## src/rtl/mem_port_arbiter_if.sv

```systemverilog
// Bus bundle for mem_port_arbiter: core (c_*) and debug (d_*) requester channels plus the memory macro side (m_*).
// slave is the arbiter's view; master is the view of the environment driving requesters and the memory.
interface mem_port_arbiter_if #(
    parameter int AW = 32,
    parameter int DW = 32
);
    logic            c_req;
    logic            c_we;
    logic [AW-1:0]   c_addr;
    logic [DW-1:0]   c_wdata;
    logic [DW/8-1:0] c_wstrb;
    logic            c_gnt;
    logic            c_rvalid;
    logic [DW-1:0]   c_rdata;

    logic            d_req;
    logic            d_we;
    logic [AW-1:0]   d_addr;
    logic [DW-1:0]   d_wdata;
    logic [DW/8-1:0] d_wstrb;
    logic            d_gnt;
    logic            d_rvalid;
    logic [DW-1:0]   d_rdata;

    logic            m_rden;
    logic            m_wren;
    logic [AW-1:0]   m_addr;
    logic [DW-1:0]   m_wdata;
    logic [DW/8-1:0] m_wstrb;
    logic [DW-1:0]   m_rdata;

    modport slave (
        input  c_req, c_we, c_addr, c_wdata, c_wstrb,
        output c_gnt, c_rvalid, c_rdata,
        input  d_req, d_we, d_addr, d_wdata, d_wstrb,
        output d_gnt, d_rvalid, d_rdata,
        output m_rden, m_wren, m_addr, m_wdata, m_wstrb,
        input  m_rdata
    );

    modport master (
        output c_req, c_we, c_addr, c_wdata, c_wstrb,
        input  c_gnt, c_rvalid, c_rdata,
        output d_req, d_we, d_addr, d_wdata, d_wstrb,
        input  d_gnt, d_rvalid, d_rdata,
        input  m_rden, m_wren, m_addr, m_wdata, m_wstrb,
        output m_rdata
    );
endinterface

```

## src/rtl/mem_port_arbiter.sv

```systemverilog
// Two-requester arbiter for the single-ported unified memory with zero-latency issue and fixed read latency tracking.
// Define MEM_ARB_RR_EN for round-robin selection; default is fixed core priority.
module mem_port_arbiter #(
    parameter int AW     = 32,
    parameter int DW     = 32,
    parameter int RD_LAT = 1
) (
    input  logic                 clk,
    input  logic                 rst,
    mem_port_arbiter_if.slave    bus
);
    localparam int CW = $clog2(RD_LAT + 1);
    localparam int SW = DW / 8;

    generate
        if (RD_LAT < 1 || RD_LAT > 4) begin : g_bad_lat
            $error("mem_port_arbiter: RD_LAT must be in 1..4");
        end
    endgenerate

    typedef enum logic {IDLE, RD_WAIT} state_t;
    typedef enum logic {PORT_C, PORT_D} port_t;

    state_t         state_reg, state_next;
    logic [CW-1:0]  cnt_reg, cnt_next;
    port_t          owner_reg, owner_next;
    port_t          last_reg, last_next;

    logic           rvalid_fire;
    logic           window;
    logic           issue;
    logic           pick_d;
    logic           sel_we;
    logic [AW-1:0]  sel_addr;
    logic [DW-1:0]  sel_wdata;
    logic [SW-1:0]  sel_wstrb;

    // The data-return cycle of a read doubles as an arbitration window.
    always_comb begin
        rvalid_fire = !rst && (state_reg == RD_WAIT) && (cnt_reg == CW'(1));
        window      = !rst && ((state_reg == IDLE) || rvalid_fire);
        issue       = window && (bus.c_req || bus.d_req);
`ifdef MEM_ARB_RR_EN
        pick_d      = bus.d_req && (!bus.c_req || (last_reg == PORT_C));
`else
        pick_d      = bus.d_req && !bus.c_req;
`endif
        sel_we      = pick_d ? bus.d_we    : bus.c_we;
        sel_addr    = pick_d ? bus.d_addr  : bus.c_addr;
        sel_wdata   = pick_d ? bus.d_wdata : bus.c_wdata;
        sel_wstrb   = pick_d ? bus.d_wstrb : bus.c_wstrb;
    end

    assign bus.c_gnt    = issue && !pick_d;
    assign bus.d_gnt    = issue && pick_d;
    assign bus.c_rvalid = rvalid_fire && (owner_reg == PORT_C);
    assign bus.d_rvalid = rvalid_fire && (owner_reg == PORT_D);
    assign bus.c_rdata  = bus.m_rdata;
    assign bus.d_rdata  = bus.m_rdata;

    // Memory fields are zeroed whenever nothing issues so the macro never sees stale requester fields.
    assign bus.m_rden   = issue && !sel_we;
    assign bus.m_wren   = issue && sel_we;
    assign bus.m_addr   = issue ? sel_addr  : '0;
    assign bus.m_wdata  = issue ? sel_wdata : '0;
    assign bus.m_wstrb  = issue ? sel_wstrb : '0;

    always_comb begin
        state_next = state_reg;
        cnt_next   = cnt_reg;
        owner_next = owner_reg;
        last_next  = last_reg;
        if (issue) begin
            last_next = pick_d ? PORT_D : PORT_C;
        end
        if (issue && !sel_we) begin
            state_next = RD_WAIT;
            cnt_next   = CW'(RD_LAT);
            owner_next = pick_d ? PORT_D : PORT_C;
        end else if (state_reg == RD_WAIT) begin
            if (cnt_reg == CW'(1)) begin
                state_next = IDLE;
                cnt_next   = '0;
            end else begin
                cnt_next   = cnt_reg - CW'(1);
            end
        end
    end

    // Reset drops any outstanding read so no stale rvalid follows.
    always_ff @(posedge clk) begin
        if (rst) begin
            state_reg <= IDLE;
            cnt_reg   <= '0;
            owner_reg <= PORT_C;
            last_reg  <= PORT_C;
        end else begin
            state_reg <= state_next;
            cnt_reg   <= cnt_next;
            owner_reg <= owner_next;
            last_reg  <= last_next;
        end
    end
endmodule

```

## src/flat_wrapper.sv

```systemverilog
// flat-port wrapper written by rule: the top's interface ports become plain ports
module mem_port_arbiter_flat 
#(
    parameter int AW     = 32,
    parameter int DW     = 32,
    parameter int RD_LAT = 1
)
  (clk, rst, bus_c_req, bus_c_we, bus_c_addr, bus_c_wdata, bus_c_wstrb, bus_c_gnt, bus_c_rvalid, bus_c_rdata, bus_d_req, bus_d_we, bus_d_addr, bus_d_wdata, bus_d_wstrb, bus_d_gnt, bus_d_rvalid, bus_d_rdata, bus_m_rden, bus_m_wren, bus_m_addr, bus_m_wdata, bus_m_wstrb, bus_m_rdata);
  mem_port_arbiter_if #(.AW(AW), .DW(DW)) bus_i ();
  input  logic clk;
  input  logic rst;
  input wire logic [$bits(bus_i.c_req)-1:0] bus_c_req;
  input wire logic [$bits(bus_i.c_we)-1:0] bus_c_we;
  input wire logic [$bits(bus_i.c_addr)-1:0] bus_c_addr;
  input wire logic [$bits(bus_i.c_wdata)-1:0] bus_c_wdata;
  input wire logic [$bits(bus_i.c_wstrb)-1:0] bus_c_wstrb;
  output wire logic [$bits(bus_i.c_gnt)-1:0] bus_c_gnt;
  output wire logic [$bits(bus_i.c_rvalid)-1:0] bus_c_rvalid;
  output wire logic [$bits(bus_i.c_rdata)-1:0] bus_c_rdata;
  input wire logic [$bits(bus_i.d_req)-1:0] bus_d_req;
  input wire logic [$bits(bus_i.d_we)-1:0] bus_d_we;
  input wire logic [$bits(bus_i.d_addr)-1:0] bus_d_addr;
  input wire logic [$bits(bus_i.d_wdata)-1:0] bus_d_wdata;
  input wire logic [$bits(bus_i.d_wstrb)-1:0] bus_d_wstrb;
  output wire logic [$bits(bus_i.d_gnt)-1:0] bus_d_gnt;
  output wire logic [$bits(bus_i.d_rvalid)-1:0] bus_d_rvalid;
  output wire logic [$bits(bus_i.d_rdata)-1:0] bus_d_rdata;
  output wire logic [$bits(bus_i.m_rden)-1:0] bus_m_rden;
  output wire logic [$bits(bus_i.m_wren)-1:0] bus_m_wren;
  output wire logic [$bits(bus_i.m_addr)-1:0] bus_m_addr;
  output wire logic [$bits(bus_i.m_wdata)-1:0] bus_m_wdata;
  output wire logic [$bits(bus_i.m_wstrb)-1:0] bus_m_wstrb;
  input wire logic [$bits(bus_i.m_rdata)-1:0] bus_m_rdata;
  assign bus_i.c_req = bus_c_req;
  assign bus_i.c_we = bus_c_we;
  assign bus_i.c_addr = bus_c_addr;
  assign bus_i.c_wdata = bus_c_wdata;
  assign bus_i.c_wstrb = bus_c_wstrb;
  assign bus_c_gnt = bus_i.c_gnt;
  assign bus_c_rvalid = bus_i.c_rvalid;
  assign bus_c_rdata = bus_i.c_rdata;
  assign bus_i.d_req = bus_d_req;
  assign bus_i.d_we = bus_d_we;
  assign bus_i.d_addr = bus_d_addr;
  assign bus_i.d_wdata = bus_d_wdata;
  assign bus_i.d_wstrb = bus_d_wstrb;
  assign bus_d_gnt = bus_i.d_gnt;
  assign bus_d_rvalid = bus_i.d_rvalid;
  assign bus_d_rdata = bus_i.d_rdata;
  assign bus_m_rden = bus_i.m_rden;
  assign bus_m_wren = bus_i.m_wren;
  assign bus_m_addr = bus_i.m_addr;
  assign bus_m_wdata = bus_i.m_wdata;
  assign bus_m_wstrb = bus_i.m_wstrb;
  assign bus_i.m_rdata = bus_m_rdata;
  mem_port_arbiter #(.AW(AW), .DW(DW), .RD_LAT(RD_LAT)) u_core (.clk(clk), .rst(rst), .bus(bus_i));
endmodule
```

## config.mk

```make
export PLATFORM = ihp-sg13g2
export DESIGN_NAME = mem_port_arbiter_flat
export DESIGN_NICKNAME = d
export VERILOG_FILES = /design/src/rtl/mem_port_arbiter_if.sv /design/src/rtl/mem_port_arbiter.sv /design/src/flat_wrapper.sv
export SDC_FILE = /design/constraint.sdc
export NUM_CORES = 1
export LEC_CHECK = 0
export BUFFER_PORTS_ARGS = -buffer_cell sg13g2_buf_1
export CORE_MARGIN = 20
export CORE_UTILIZATION = 35
export DETAILED_ROUTE_END_ITERATION = 8
export GPL_ROUTABILITY_DRIVEN = 0
export PLACE_DENSITY_LB_ADDON = 0.25
export SLEW_MARGIN = 40
export SYNTH_ARGS = -nofsm -noshare
export SYNTH_HDL_FRONTEND = slang
export SYNTH_SLANG_ARGS = --single-unit
```

## constraint.sdc

```tcl
create_clock -name clk -period 1.9 [get_ports clk]
set_clock_uncertainty 0.2 [all_clocks]
set_input_delay 0.095 -clock clk [delete_from_list [all_inputs] [get_ports clk]]
set_output_delay 0.095 -clock clk [all_outputs]
set_load 0.03 [all_outputs]
```

==> metrics.cfg <==
[outcome]
status = complete, no violations

[clock_tree]
clk_latency_ns = 0.15
htree_levels = 1
cts_tree = built
path_clk_slew_ns = 0.03
clock_sinks = 3
cts-root-buf = buf_4
cts_made_buffers = 3
cts.path.max_buffers = 2

[critical_path]
cp-start-kind = primary input
end_kind = output port
critPathKind = in -> out
arrival_ns = 1.45
crit_fanout = 8
r2r_cells = 6
worst_ep_required_time_ns = 1.60

[sta]
drv_slew = 0
hold_viol_final = 0
setup_tns_ns = 0
min_period_over_period_pct = 92.06
finalSetupViolations = 0
fanout_violations = 0
maxClockFrequency_ghz = 0.5717
tightest_slew_ns = 0.3011
fin_crit_ns = 1.749
rsz0062_at_grt = no
fin_ws_ns = 0.1508
maxSlewHeadroom_pct = 87.99

[floorplanning]
num_tap_cells = 0
dieArea_sq_um = 17760
core_sq_um = 8054
initial_utilization_pct = 37.80
ios = 312
row_count = 23
die_y_um = 133.3
fp.dieW_um = 133.3

[min_path]
hold_class = in -> reg
min_path_cells = 3

[synth]
avgSynthCellArea_sq_um = 9.514
ys_types = 21
synth-seq-cells = 3
synth_flop_cell = dfrbpq_1
syn_area_sq_um = 3045
synth_seq_area_share_pct = 4.827
synthCells = 320
yosys_warnings = 1

[place]
placed_cells = 488
port_buffers = 215
hpwl_mm = 10.71
pre_cts_ws_ns = 0.4566

[drt]
first_pass_iters = 4
vias = 2564
wl_per_cell_um = 27.30
ant_nets = 0
vias_per_cell = 4.875
drtIter0Drc = 122
drc = 0
routed_wl_mm = 14.36

[pwr]
vdd_ir_drop_max_uv = 1879
leakage_nw = 231.0
p_per_area_nw_per_um2 = 140.8

[grt]
antenna_found_initial = 0
grt_pass1_wl_mm = 20.15
grt_max_degree = 9
grt_usage_pct = 10.50
grt_overflow = 0
grt_pass1_vias = 2675

[final_layout]
layout.cells.non_filler = 526
fill_cells = 504
syn_to_final_growth_pct = 54.53
antenna_cells = 0
layout-drive-gt1-share_pct = 1.521
num-nets-final = 701

[job]
maxCapViolCount = 0

## power by group
| group | internal (W) | switching, W | total [W] |
|---|---|---|---|
| combinational | 0.000179 | 0.000307 | 0.000486 |
| sequential | 0.0000918 | 0.00000316 | 0.0000950 |
| clock | 0.0000588 | 0.0000227 | 0.0000817 |
## metal layers
layer / share of wire, % / wire (um) / vias to the layer above / GRT usage, %
Metal1: - / - / 1364 / -
Metal2: 53 / 7581 / 1159 / 26.96
Metal3: 45 / 6533 / 41 / 16.34
Metal4: 1.7 / 247 / 0 / 0.02667
Metal5: 0 / 0 / - / 0
## cells in the final DEF (no fill, tap or decap), types with 3 or more instances in the layout
cell | Yosys | final
buf_1 | 73 | 252
buf_4 | 0 | 3
dfrbpq_1 | 3 | 3
nor3_1 | 71 | 71
inv_1 | 72 | 73
nor2_1 | 3 | 3
tiehi | 1 | 3
dlygate4sd3_1 | 0 | 34
a21o_1 | 68 | 68
## cells in the mapped netlist, drive strengths merged, types with 2 or more instances
cell type,instances,area (sq um)
nor2b,2,21.77
a21o,68,863.7
nor2,3,21.77
nand2b,2,18.14
dfrbpq,3,147.0
a21oi,2,18.14
a22oi,2,21.70
buf,88,825.6
nor3,71,644.1
inv,72,391.9
## final timing paths
| check | startpoint | end | slack (ns) |
|---|---|---|---|
| setup / recovery | rst | bus_m_addr[3] | 0.15 |
| hold / removal | bus_c_we | u_core.owner_reg | 0.008 |
| setup reg to reg | u_core.state_reg | u_core.owner_reg | 0.63 |
| hold reg to reg | u_core.owner_reg | u_core.owner_reg | 0.11 |
## final cells by class
| class | instances | area [sq um] | area share (%) |
|---|---|---|---|
| Clock buffer | 3 | 43.55 | 0.9256 |
| Clock inverter | 1 | 5.443 | 0.1157 |
| Inverter | 72 | 391.9 | 8.330 |
| Multi-Input combinational cell | 156 | 1678 | 35.67 |
| Sequential cell | 3 | 147.0 | 3.124 |
| Tie cell | 3 | 21.77 | 0.4628 |
| Timing Repair Buffer | 288 | 2417 | 51.37 |
## kinds of logic after synthesis
logic type	Yosys count	share of synthesized area (%)
AOI/OAI and AO/OA	73	29.97
buffers and inverters	160	39.99
xor gates and xnor gates	1	0.4768
and+or+nand+nor	82	24.49
other	1	0.2384
DFF	3	4.827
## what timing repair did
| item | in CTS | in global routing |
|---|---|---|
| setup endpoints to repair | 0 | 7 |
| hold endpoints to repair | 67 | 0 |
| hold buffers | 34 | 0 |
| resized for setup | 0 | 2 |
| setup buffers | 0 | 0 |
## critical path, cell delays in order
cell,delay [ns]
dlygate4sd3_1,0.36
buf_1,0.12
inv_1,0.09
and3_2,0.22
buf_2,0.13
buf_1,0.15
a21o_1,0.14
buf_1,0.16
## metrics by stage
stage          hold slack [ns]  instance area, sq um  total power, W  util [%]
2_1_floorplan         -0.05228                  3059       0.0004209         -
3_3_place_gp         -0.009839                  4095       0.0004541     50.84
3_5_place_dp         -0.009839                  4095       0.0004575     50.84
4_1_cts               0.006466                  4699       0.0006600     58.35
5_1_grt                0.03769                  4705       0.0007043     58.41
6_report              0.008401                  4705       0.0006624     58.41
Power figures use the tool's default switching activity.
